**src/rtl/discus_spi_pkg.sv**
```systemverilog
// discus_spi_pkg: shared op codes, frame size and FSM state type
// for the discus SPI host.
package discus_spi_pkg;

  localparam logic [1:0] OP_ADDR   = 2'b00;
  localparam logic [1:0] OP_PROG   = 2'b01;
  localparam logic [1:0] OP_MREAD  = 2'b10;
  localparam logic [1:0] OP_MWRITE = 2'b11;

  localparam int FRAME_BITS = 10;
  localparam int CNT_W      = 16;

  typedef enum logic [2:0] {
    ST_IDLE,
    ST_SETUP,
    ST_HIGH,
    ST_LOW,
    ST_HOLD,
    ST_GAP
  } state_t;

endpackage

```
**src/rtl/spi_tick.sv**
```systemverilog
// spi_tick: phase timer; reloads on phase entry and flags the
// last cycle of the phase.
module spi_tick #(
  parameter int W = 16
) (
  input  logic         clk,
  input  logic         reset_n,
  input  logic         load,
  input  logic [W-1:0] len,
  output logic         last
);

  logic [W-1:0] cnt;

  always_ff @(posedge clk or negedge reset_n) begin
    if (!reset_n) begin
      cnt <= '0;
    end else if (load) begin
      cnt <= len - W'(1);
    end else if (cnt != '0) begin
      cnt <= cnt - W'(1);
    end
  end

  assign last = (cnt == '0);

endmodule

```
**src/rtl/discus_spi_host.sv**
```systemverilog
// discus_spi_host: 10-bit command-frame SPI initiator for the discus link.
// Define DISCUS_SPI_HOST_READBACK_EN to build the MISO read-back path.
module discus_spi_host
  import discus_spi_pkg::*;
#(
  parameter int SCK_DIV = 8,
  parameter int SS_GAP  = 16
) (
  input  logic       clk,
  input  logic       reset_n,
  input  logic       cmd_valid,
  output logic       cmd_ready,
  input  logic [1:0] cmd_op,
  input  logic [7:0] cmd_data,
  output logic       rd_valid,
  output logic [7:0] rd_data,
  output logic       busy,
  output logic       spi_sck,
  output logic       spi_ssel,
  output logic       spi_mosi,
  input  logic       spi_miso
);

  state_t state;
  logic [3:0] edges;
  logic [FRAME_BITS-2:0] sh;
  logic accept;
  logic last;
  logic load;
  logic [CNT_W-1:0] len;

  assign accept = cmd_valid && cmd_ready;
  assign load   = (state == ST_IDLE) ? accept : last;
  assign len    = (state == ST_HOLD) ? CNT_W'(SS_GAP)
                                     : CNT_W'(SCK_DIV);

  spi_tick #(.W(CNT_W)) u_tick (
    .clk     (clk),
    .reset_n (reset_n),
    .load    (load),
    .len     (len),
    .last    (last)
  );

  always_ff @(posedge clk or negedge reset_n) begin
    if (!reset_n) begin
      state     <= ST_IDLE;
      edges     <= '0;
      sh        <= '0;
      spi_sck   <= 1'b0;
      spi_ssel  <= 1'b1;
      spi_mosi  <= 1'b0;
      cmd_ready <= 1'b1;
      busy      <= 1'b0;
    end else begin
      unique case (state)
        ST_IDLE: if (accept) begin
          state     <= ST_SETUP;
          sh        <= {cmd_op[0], cmd_data};
          edges     <= '0;
          spi_ssel  <= 1'b0;
          spi_mosi  <= cmd_op[1];
          cmd_ready <= 1'b0;
          busy      <= 1'b1;
        end
        ST_SETUP, ST_LOW: if (last) begin
          state   <= ST_HIGH;
          spi_sck <= 1'b1;
          edges   <= edges + 4'd1;
        end
        ST_HIGH: if (last) begin
          spi_sck <= 1'b0;
          if (edges == 4'(FRAME_BITS)) begin
            state <= ST_HOLD;
          end else begin
            state    <= ST_LOW;
            spi_mosi <= sh[FRAME_BITS-2];
            sh       <= {sh[FRAME_BITS-3:0], 1'b0};
          end
        end
        ST_HOLD: if (last) begin
          state    <= ST_GAP;
          spi_ssel <= 1'b1;
          spi_mosi <= 1'b0;
        end
        ST_GAP: if (last) begin
          state     <= ST_IDLE;
          cmd_ready <= 1'b1;
          busy      <= 1'b0;
        end
        default: state <= ST_IDLE;
      endcase
    end
  end

`ifdef DISCUS_SPI_HOST_READBACK_EN
  logic [1:0] miso_sync;
  logic [7:0] rx;
  logic rd_op;

  // Sample just before rising edges 3..10: the target's byte.
  always_ff @(posedge clk or negedge reset_n) begin
    if (!reset_n) begin
      miso_sync <= '0;
      rx        <= '0;
      rd_op     <= 1'b0;
      rd_valid  <= 1'b0;
      rd_data   <= '0;
    end else begin
      miso_sync <= {miso_sync[0], spi_miso};
      rd_valid  <= 1'b0;
      if (accept) begin
        rd_op <= (cmd_op == OP_MREAD);
      end
      if (state == ST_LOW && last && edges >= 4'd2) begin
        rx <= {rx[6:0], miso_sync[1]};
      end
      if (state == ST_HOLD && last && rd_op) begin
        rd_valid <= 1'b1;
        rd_data  <= rx;
      end
    end
  end
`else
  logic unused_miso;
  assign unused_miso = spi_miso;
  assign rd_valid    = 1'b0;
  assign rd_data     = '0;
`endif

endmodule

```
**config.mk**
```make
export PLATFORM = asap7
export DESIGN_NAME = discus_spi_host
export DESIGN_NICKNAME = d
export VERILOG_FILES = /design/src/rtl/discus_spi_pkg.sv /design/src/rtl/spi_tick.sv /design/src/rtl/discus_spi_host.sv
export SDC_FILE = /design/constraint.sdc
export NUM_CORES = 1
export LEC_CHECK = 0
export BUFFER_PORTS_ARGS = -buffer_cell BUFx2_ASAP7_75t_R
export CAP_MARGIN = 40
export CORE_MARGIN = 0.5
export CORE_UTILIZATION = 42
export CORNER = WC
export CTS_CLUSTER_DIAMETER = 40
export DETAILED_ROUTE_END_ITERATION = 6
export HOLD_SLACK_MARGIN = 15.0
export PLACE_DENSITY = 0.59
export SLEW_MARGIN = 20
export SYNTH_ARGS = -nofsm -noshare
export SYNTH_HDL_FRONTEND = slang
export SYNTH_SLANG_ARGS = --single-unit
```
**constraint.sdc**
```tcl
# times in ps, capacitances in fF
create_clock -name clk -period 560 [get_ports clk]
set_clock_uncertainty 5 [all_clocks]
set_input_delay 84 -clock clk [delete_from_list [all_inputs] [get_ports clk]]
set_output_delay 84 -clock clk [all_outputs]
set_load 1 [all_outputs]
```
==> metrics.txt, run 1 <==
row cnt 32; switching pwr 61.7 uW; Final period util 89.0%; Power, Total 182 uW; TNS Setup 0 ps; drt wl/cell 1.51 um; CTS Buffer Depth 2; Max Freq 2010 MHz; PwrDens 5000 nW/um2; status finished, final reports clean; starting DRC count in detailed routing 74; Congestion Overflow GR 0; first-pass GRT wire length 890 um; Hold Crit Class in2reg; crit path from u_tick.cnt[4]; clock slew at reported path FFs 59 ps; post-cts sizing count 0; initial core utilization 42.9%; PortBufs 17; CTS Buf Count 5; CP Max Fanout 10; via count 2157; Avg Cell Area, Syn 0.140 um2; largest net degree at the start of global routing 22; Routed Antenna Nets 0; CP endpoint kind flop; Switching Fraction 33.9%; Slew Viols, Final 0; worst slew pin tran 148 ps; flops & latches, synth 37; DRT Pass-1 Iters 3; r2r endpoint edges[2]; antenna cell count 0; Clk Latency, worst-skew pair 81 ps; CP startpoint kind flop; Cells after DPL 339; Worst VDD drop 1240 uV; RSZ-0062 raised after global routing no; Slew headroom 53.7%; Comb pwr share 31.4%; Critical Path End edges[2]; Static Leak 337 nW; Hold Buf Count CTS 1; Core Footprint 74.6 um2; share of cells above drive strength 1 27.5%; WL final 524 um; setup violators final 0; CTS tree built; kind of critical path reg2reg; chip height 9.73 um; Post-synth ARST share 100%; number of standard cells after synthesis 229; internal cell power 120 uW; post-layout minimum cycle time 498 ps; final hold violations 0; fin util 48.7%; Residual DRC 0; synth warn 1; GRT Util Overall 7.29%; Filler cells 415; nets 297; die area 94.6 um2; flop2flop setup slack 62 ps; Worst EP required 607 ps; DP HPWL 397 um; Sink Count 37; sequential area share after synthesis 43.8%; Die X 9.73 um; Main synth FF type DFFASRHQNx1; sequential share of power 49.3%; Top Ports 28; Non-Filler Instances 348; CTS H-tree lvls 2; Post-Syn Area 32.0 um2; clock network power share 19.4%; Area Overhead vs Synth 13.7%; CP arrival 546 ps; max-cap violations 0; Clock Tree Root BUFx2; Distinct cells, synth 33; Reg2Reg Depth 6; # Post-CTS Setup Buffers 0; drt via density 6.20; Placer Congestion 0.529; vias in the first global route 1995; Reg2Reg Launch Point u_tick.cnt[4]
-- logic make-up (layout without fill, tap and decap cells) --
family | after synthesis | in the layout | share of synthesized area [%]
other | 2 | 46 | 0.273
AOI/OAI and AO/OA | 65 | 65 | 23.1
xor gates and xnor gates | 4 | 4 | 2.01
DFF | 37 | 37 | 43.8
and+or+nand+nor | 75 | 75 | 21.3
buffers and inverters | 46 | 57 | 9.43
-- registers in the layout (all words and copies together) (netlist names) --
| signal | count |
|---|---|
| busy | 1 |
| cmd_ready | 1 |
| edges | 4 |
| sh | 9 |
| spi_mosi | 1 |
| spi_sck | 1 |
| spi_ssel | 1 |
| state | 3 |
| u_tick.cnt | 16 |
-- worst max-delay path, cell delays in order (launching register included) --
cell	delay, ps
DFFASRHQNx1	120
AND4x1	74
AND4x2	90
BUFx2	67
OA211x2	51
AO21x1	24
AO32x1	36
-- metrics by stage --
step / hold slack, ps / worst slack (ps) / area (um2)
after global placement: 77.0 / 73.3 / 35.6
after floorplan: 36.2 / 135 / 33.9
after global routing: 22.6 / 45.4 / 36.4
after CTS: 25.2 / 60.6 / 36.4
after detailed placement: 78.2 / 70.9 / 35.6
final: 29.1 / 61.9 / 36.4
-- synthesized netlist by cell type (3+ instances only) --
cell	number	area share, %
DFFASRHQNx1	37	44
INVx1	23	3.1
NAND2x1	22	6.0
OA21x2	17	5.4
AO21x1	16	4.4
AND2x2	12	3.3
BUFx2	12	2.7
AND3x1	11	3.0
OAI22x1	8	3.6
OR3x1	8	2.2
NOR2x1	7	1.9
AOI21x1	6	2.2
BUFx3	6	1.6
AND4x1	5	1.6
OAI21x1	5	1.8
OA211x2	4	1.5
OR2x2	4	1.1
AOI211x1	3	1.6
BUFx6f	3	1.4
XNOR2x2	3	1.5
-- worst min path at each step --
stage | startpoint | to | slack (ps) | cells past startpoint
finish | cmd_op[1] | spi_mosi | 29 | 3
global route | cmd_op[1] | spi_mosi | 23 | 3
detailed placement | sh[4] | sh[4] | 78 | 1
floorplan | reset_n | cmd_ready | 36 | 0
global placement | sh[2] | sh[2] | 77 | 1
CTS | cmd_op[1] | spi_mosi | 25 | 3
-- final cells by class --
class	count	area [um2]	share of cell area, %
timing repair buffer	25	1.82	5.01
inverter	24	1.06	2.93
clock inverter	2	0.146	0.401
clock buffer	6	0.569	1.56
sequential	37	14.0	38.6
tap	64	1.87	5.13
multi-input combinational	144	14.9	40.9
tie	46	2.01	5.53
-- placed cells by master, fill, tap and decap left out, types with 9 or more instances in the layout --
cell and instances:
AND2x2 12, AND3x1 11, AO21x1 16, BUFx2 30, DFFASRHQNx1 37, INVx1 23
NAND2x1 22, OA21x2 17, TIEHIx1 37, TIELOx1 9
-- layer usage --
layer | wire length, um | vias up | share of wire [%] | GRT usage, %
M1 | - | 832 | - | -
M2 | 205 | 1222 | 39 | 16.2
M3 | 275 | 76 | 52 | 14.9
M4 | 26 | 27 | 5.0 | 1.94
M5 | 16 | 0 | 3.1 | 2.46
M6 | 0 | 0 | 0 | 0
M7 | 0 | - | 0 | 0
-- power by group through the flow --
stage | sequential [mW] | clock [mW] | combinational [mW]
CTS | 0.0898 | 0.0365 | 0.0571
global placement | 0.0912 | 0 | 0.0562
floorplan | 0.0881 | 0 | 0.0534
finish | 0.0896 | 0.0353 | 0.0570
detailed placement | 0.0915 | 0 | 0.0568
global route | 0.0913 | 0.0387 | 0.0603
No activity file was read; power rests on OpenSTA's default activity.
==> run 2: changes to the inputs <==
- HOLD_SLACK_MARGIN: 15.0 -> 10.0
- PLACE_DENSITY: 0.59 -> 0.62
- clock period: 560 -> 440 ps (I/O delays scaled with it)
==> metrics.txt, run 2 (synthesis results as in run 1) <==
status finished, final reports clean (unchanged); nets 331 (was 297); Reg2Reg Launch Point state[0] (was u_tick.cnt[4]); commonest non-fill, non-tap cell in the layout BUFx2; Congestion Overflow GR 0 (unchanged); Cells after DPL 366 (was 339); row cnt 32 (unchanged); DRT Pass-1 Iters 2 (was 3); antenna cell count 0 (unchanged); final hold violations 0 (unchanged); drt wl/cell 1.43 um (was 1.51 um); routed wl M3 278 um (was 275 um); Top Ports 28 (unchanged); crit path from state[0] (was u_tick.cnt[4]); DP HPWL 414 um (was 397 um); setup violators final 0 (unchanged); die area 94.6 um2 (unchanged); CTS Buf Count 5 (unchanged); WL final 546 um (was 524 um); RSZ-0062 raised after global routing yes (was no); PortBufs 17 (unchanged); max reg flops 16 (unchanged); Final period util 98.6% (was 89.0%); Area Overhead vs Synth 21.9% (was 13.7%); worst path cell trace AND3x1 > OA211x2 > OR5x1 > XOR2x2 > AND2x2 (was AND4x1 > AND4x2 > BUFx2 > OA211x2 > AO21x1 > AO32x1); largest net degree at the start of global routing 15 (was 22); Slew headroom 69.4% (was 53.7%); Max Freq 2300 MHz (was 2010 MHz); Largest regs u_tick.cnt (16), sh (9), edges (4) (unchanged); clock slew at reported path FFs 52 ps (was 59 ps); Hold Crit Class in2reg (unchanged); fin util 52.2% (was 48.7%); starting DRC count in detailed routing 26 (was 74); Non-Filler Instances 381 (was 348); Critical Path Slowest Stage Cell DFFASRHQNx1 (unchanged); CP arrival 479 ps (was 546 ps); CTS Buffer Depth 2 (unchanged); M2 WL 220 um (was 205 um); Power, Total 246 uW (was 182 uW); Die X 9.73 um (unchanged); Static Leak 396 nW (was 337 nW); Clk Latency, worst-skew pair 78 ps (was 81 ps); chip height 9.73 um (unchanged); Residual DRC 0 (unchanged); Reg2Reg Depth 5 (was 6); critical path's largest stage delay 123 ps (was 120 ps); GRT Util Overall 7.36% (was 7.29%); largest register by flop count u_tick.cnt (unchanged); Sink Count 37 (unchanged); CP endpoint kind flop (unchanged); CP Max Fanout 5 (was 10); Worst VDD drop 1610 uV (was 1240 uV); CTS tree built (unchanged); kind of critical path reg2reg (unchanged); Filler cells 413 (was 415); PwrDens 6320 nW/um2 (was 5000 nW/um2); flop2flop setup slack 6 ps (was 62 ps); Slew Viols, Final 0 (unchanged); share of cells above drive strength 1 35.0% (was 27.5%); first-pass GRT wire length 907 um (was 890 um); drt via density 5.97 (was 6.20); Worst EP required 485 ps (was 607 ps); max-cap violations 0 (unchanged); vias in the first global route 2100 (was 1995); r2r endpoint u_tick.cnt[15] (was edges[2]); CTS H-tree lvls 2 (unchanged); CP startpoint kind flop (unchanged); DR WL M4 30 um (was 26 um); worst slew pin tran 97.8 ps (was 148 ps); Clock Tree Root BUFx2 (unchanged); post-layout minimum cycle time 434 ps (was 498 ps); via count 2273 (was 2157); commonest non-fill, non-tap cells in the layout 59 x BUFx2, 37 x DFFASRHQNx1, 37 x TIEHIx1 (was 37 x DFFASRHQNx1, 37 x TIEHIx1, 30 x BUFx2); Placer Congestion 0.538 (was 0.529); initial core utilization 42.9% (unchanged); Routed Antenna Nets 0 (unchanged); Core Footprint 74.6 um2 (unchanged); Critical Path End u_tick.cnt[15] (was edges[2])
-- run 2: worst max-delay path: cells and delay by family, from the launching register on --
kind / cells / cell delay, ps
and+or+nand+nor: 3 / 159
DFF: 1 / 123
AOI/OAI and AO/OA: 1 / 62
xor gates and xnor gates: 1 / 57
-- run 2: cell type report --
| class | count | area (um2) | area share [%] |
|---|---|---|---|
| Multi-Input combinational cell | 145 | 15.0 | 38.4 |
| Tie cell | 46 | 2.01 | 5.16 |
| Tap cell | 64 | 1.87 | 4.79 |
| Inverter | 24 | 1.06 | 2.73 |
| Sequential cell | 37 | 14.0 | 36.0 |
| Clock buffer | 7 | 0.612 | 1.57 |
| Timing Repair Buffer | 58 | 4.45 | 11.4 |
-- run 2: report_power, final --
group,switching (mW),internal (mW)
sequential,0.0119,0.0941
combinational,0.0457,0.0539
clock,0.0236,0.0168
-- run 2: worst min path at each step --
stage | start | endpoint | cells past startpoint
2_1_floorplan | reset_n | cmd_ready | 0
3_3_place_gp | sh[0] | sh[0] | 1
3_5_place_dp | sh[2] | sh[2] | 1
4_1_cts | cmd_op[1] | spi_mosi | 3
5_1_grt | cmd_op[1] | spi_mosi | 3
6_report | cmd_op[1] | spi_mosi | 3
-- run 2: through the flow --
stage / cell area [um2] / setup WS (ps) / hold slack, ps / TNS [ps]
global route: 39.0 / -1.15 / 10.8 / -1.92
global placement: 37.7 / 7.10 / 76.8 / 0
CTS: 38.7 / 0.335 / 12.2 / 0
floorplan: 33.9 / 15.0 / 18.2 / 0
detailed placement: 37.7 / 5.27 / 77.3 / 0
finish: 39.0 / 6.07 / 13.8 / 0
-- run 2: what timing repair did --
action	CTS	global route
gates cloned	0	1
hold endpoints to repair	14	0
gates resized for setup	0	2
pin swaps	1	1
setup endpoints to repair	4	11
hold buffers	3	0
setup buffers	2	2
-- run 2: routing by layer --
layer	up-vias	share of wire [%]	GRT usage [%]
M1	902	-	-
M2	1259	40	16.9
M3	85	51	14.8
M4	27	5.5	1.90
M5	0	2.9	2.24
M6	0	0	0
M7	-	0	0
==> run 3: changes to the inputs <==
- ABC_AREA: not set -> 1
- GPL_ROUTABILITY_DRIVEN: not set -> 0
- PLACE_DENSITY: 0.62 -> 0.61
==> metrics.txt, run 3 <==
worst path cell trace INVx2 > AND3x1 > INVx2 > NOR2x1 > NOR2x2 > INVx1 > NAND2x2 > OAI21x1 (was AND3x1 > OA211x2 > OR5x1 > XOR2x2 > AND2x2); DRT Pass-1 Iters 4 (was 2); GRT Util Overall 7.43% (was 7.36%); largest family of logic cells by synthesized area compound AO/OA/AOI/OAI gates (unchanged); Worst VDD drop 1490 uV (was 1610 uV); Final period util 96.0% (was 98.6%); Filler cells 495 (was 413); simple-gate area share of the yosys netlist 23.1% (was 21.3%); Max Freq 2370 MHz (was 2300 MHz); initial core utilization 43.5% (was 42.9%); largest net degree at the start of global routing 25 (was 15); status finished, final reports clean (unchanged); fin util 52.9% (was 52.2%); Synth area leader DFFASRHQNx1 (unchanged); Top Ports 28 (unchanged); Hold Crit Class in2reg (unchanged); PwrDens 2700 nW/um2 (was 6320 nW/um2); DR WL M4 34 um (was 30 um); clock network power share 46.6% (was 16.4%); final hold violations 0 (unchanged); XOR/XNOR share of the synthesized area 3.19% (was 2.01%); r2r endpoint sh[7] (was u_tick.cnt[15]); critical path's largest stage delay 122 ps (was 123 ps); Post-Syn Area 35.2 um2 (was 32.0 um2); commonest non-fill, non-tap cell in the layout BUFx2 (unchanged); Synth area leaders DFFASRHQNx1 40%, OAI21x1 12%, NOR2x1 6.0% (was DFFASRHQNx1 44%, NAND2x1 6.0%, OA21x2 5.4%); CTS Buf Count 5 (unchanged); Largest regs u_tick.cnt (16), sh (9), edges (4) (unchanged); Residual DRC 0 (unchanged); clock slew at reported path FFs 54 ps (was 52 ps); Clk Latency, worst-skew pair 78 ps (about the same); CP Max Fanout 9 (was 5); routed wl M3 289 um (was 278 um); Post-synth ARST share 100% (unchanged); die area 103 um2 (was 94.6 um2); Congestion Overflow GR 0 (unchanged); drt wl/cell 1.37 um (was 1.43 um); adder-cell share of the synthesized area 0% (unchanged); Main synth FF type DFFASRHQNx1 (unchanged); Reg2Reg Depth 8 (was 5); Power, Total 116 uW (was 246 uW); CTS H-tree lvls 2 (unchanged); max-cap violations 0 (unchanged); min-delay src cmd_data[5] (was cmd_op[1]); TNS Setup 0 ps (unchanged); cell mode on critical path INVx2; CP arrival 467 ps (was 479 ps); Yosys top cell area share 39.9% (was 43.8%); Clock Tree Root BUFx2 (unchanged); Hold Path Sink sh[5] (was spi_mosi); antenna cell count 0 (unchanged); internal cell power 84.7 uW (was 165 uW); synth cell count leaders 38 x INVx1, 37 x DFFASRHQNx1, 35 x OAI21x1, 24 x NOR2x1, 21 x NAND2x1 (was 37 x DFFASRHQNx1, 23 x INVx1, 22 x NAND2x1, 17 x OA21x2, 16 x AO21x1); Critical Path Slowest Stage Cell DFFASRHQNx1 (unchanged); count leader, synth INVx1 (was DFFASRHQNx1); post-synthesis compound-gate area fraction 25.1% (was 23.1%); area of the multi-input gates 18.1 um2 (was 15.0 um2); setup violators final 0 (unchanged); DP HPWL 445 um (was 414 um); max reg flops 16 (unchanged); Post-DP Area 41.0 um2 (was 37.7 um2); Avg Cell Area, Syn 0.135 um2 (was 0.140 um2); CTS tree built (unchanged); hold depth 4 (was 3); Comb pwr share 6.9% (was 40.5%); Distinct cells, synth 30 (was 33); PortBufs 17 (unchanged); chip height 10.1 um (was 9.73 um); share of cells above drive strength 1 27.1% (was 35.0%); WL final 568 um (was 546 um); post-layout minimum cycle time 422 ps (was 434 ps); Die X 10.1 um (was 9.73 um); via count 2387 (was 2273); commonest non-fill, non-tap cells in the layout 48 x BUFx2, 38 x INVx1, 37 x DFFASRHQNx1, 37 x TIEHIx1, 35 x OAI21x1 (was 59 x BUFx2, 37 x DFFASRHQNx1, 37 x TIEHIx1); vias in the first global route 2272 (was 2100); sequential share of power 46.5% (was 43.1%); Switching Fraction 26.3% (was 33.0%); sequential area share after synthesis 39.9% (was 43.8%); CP endpoint kind flop (unchanged); CTS Buffer Depth 2 (unchanged); row cnt 33 (was 32); starting DRC count in detailed routing 28 (was 26); Sink Count 37 (unchanged); switching pwr 30.4 uW (was 81.3 uW); Slew Viols, Final 0 (unchanged); first-pass GRT wire length 965 um (was 907 um); RSZ-0062 raised after global routing no (was yes); worst slew pin tran 174 ps (was 97.8 ps); flop2flop setup slack 18 ps (was 6 ps); Core Footprint 80.8 um2 (was 74.6 um2); Routed Antenna Nets 0 (unchanged); Static Leak 511 nW (was 396 nW); drt via density 5.74 (was 5.97); synth warn 1 (unchanged); flops & latches, synth 37 (unchanged); post-route cell area 42.7 um2 (was 39.0 um2); CP startpoint kind flop (unchanged); kind of critical path reg2reg (unchanged); largest register by flop count u_tick.cnt (unchanged); Area Overhead vs Synth 21.6% (was 21.9%); register area 14.0 um2 (unchanged); M2 WL 231 um (was 220 um); Reg2Reg Launch Point state[1] (was state[0]); Slew headroom 45.5% (was 69.4%); number of standard cells after synthesis 261 (was 229); nets 363 (was 331); hold slack final 23.8 ps (was 13.8 ps); Worst EP required 485 ps (about the same)
[run 3: kinds of logic after synthesis]
family,count (synthesis)
AO/OA/AOI/OAI,78
XOR/XNOR,7
buffers and inverters,55
flip-flops,37
other,2
AND/OR/NAND/NOR,82
[run 3: worst max path at each step]
| stage | start | end | slack (ps) | depth (start not counted) |
|---|---|---|---|---|
| 2_1_floorplan | state[0] | u_tick.cnt[11] | 6 | 7 |
| 3_3_place_gp | u_tick.cnt[0] | sh[6] | 7 | 8 |
| 3_5_place_dp | u_tick.cnt[0] | sh[2] | 6 | 8 |
| 4_1_cts | u_tick.cnt[4] | u_tick.cnt[7] | 0.08 | 8 |
| 5_1_grt | u_tick.cnt[2] | edges[2] | 0.2 | 7 |
| 6_report | state[1] | sh[7] | 18 | 8 |
[run 3: per-layer routing]
metal / share of wire (%) / vias to the layer above / global-route usage (%)
M3: 51 / 92 / 15.3
M1: - / 961 / -
M5: 2.3 / 0 / 1.73
M7: 0 / - / 0
M2: 41 / 1309 / 17.2
M4: 6.0 / 25 / 1.87
M6: 0 / 0 / 0
[run 3: layout make-up]
type | instances | share of cell area (%)
multi-input cells | 167 | 42.4
flip-flops and latches | 37 | 32.8
repair buffers | 50 | 8.90
tie cells | 46 | 4.71
inverters | 42 | 4.54
well taps | 66 | 4.50
clock buffers | 8 | 2.15
[run 3: worst max-delay path, delay by kind of cell, from the launching register on]
family                 cells  cell delay, ps
buffers and inverters      3              90
DFF                        1             122
and+or+nand+nor            4             149
AOI/OAI and AO/OA          1              26
[run 3: power by group through the flow]
stage	Clock, mW	Sequential (mW)	Combinational, mW
after global placement	0	0.0556	0.00770
after CTS	0.0551	0.0537	0.00799
final	0.0538	0.0537	0.00801
after global routing	0.0574	0.0538	0.00866
after floorplan	0	0.0557	0.00536
after detailed placement	0	0.0556	0.00775
[run 3: repair_timing]
action,4_1_cts,5_1_grt
gates resized for setup,0,4
setup buffers,1,7
setup endpoints to repair,8,17
hold buffers,2,0
gates cloned,0,0
endpoints found under the hold margin,22,0
pin swaps,1,2
[run 3: per-stage QoR]
stage               cells  setup slack, ps
detailed placement    398             5.92
global route          416            0.220
finish                416             17.7
global placement      398             7.46
CTS                   409           0.0834
floorplan             305             6.38
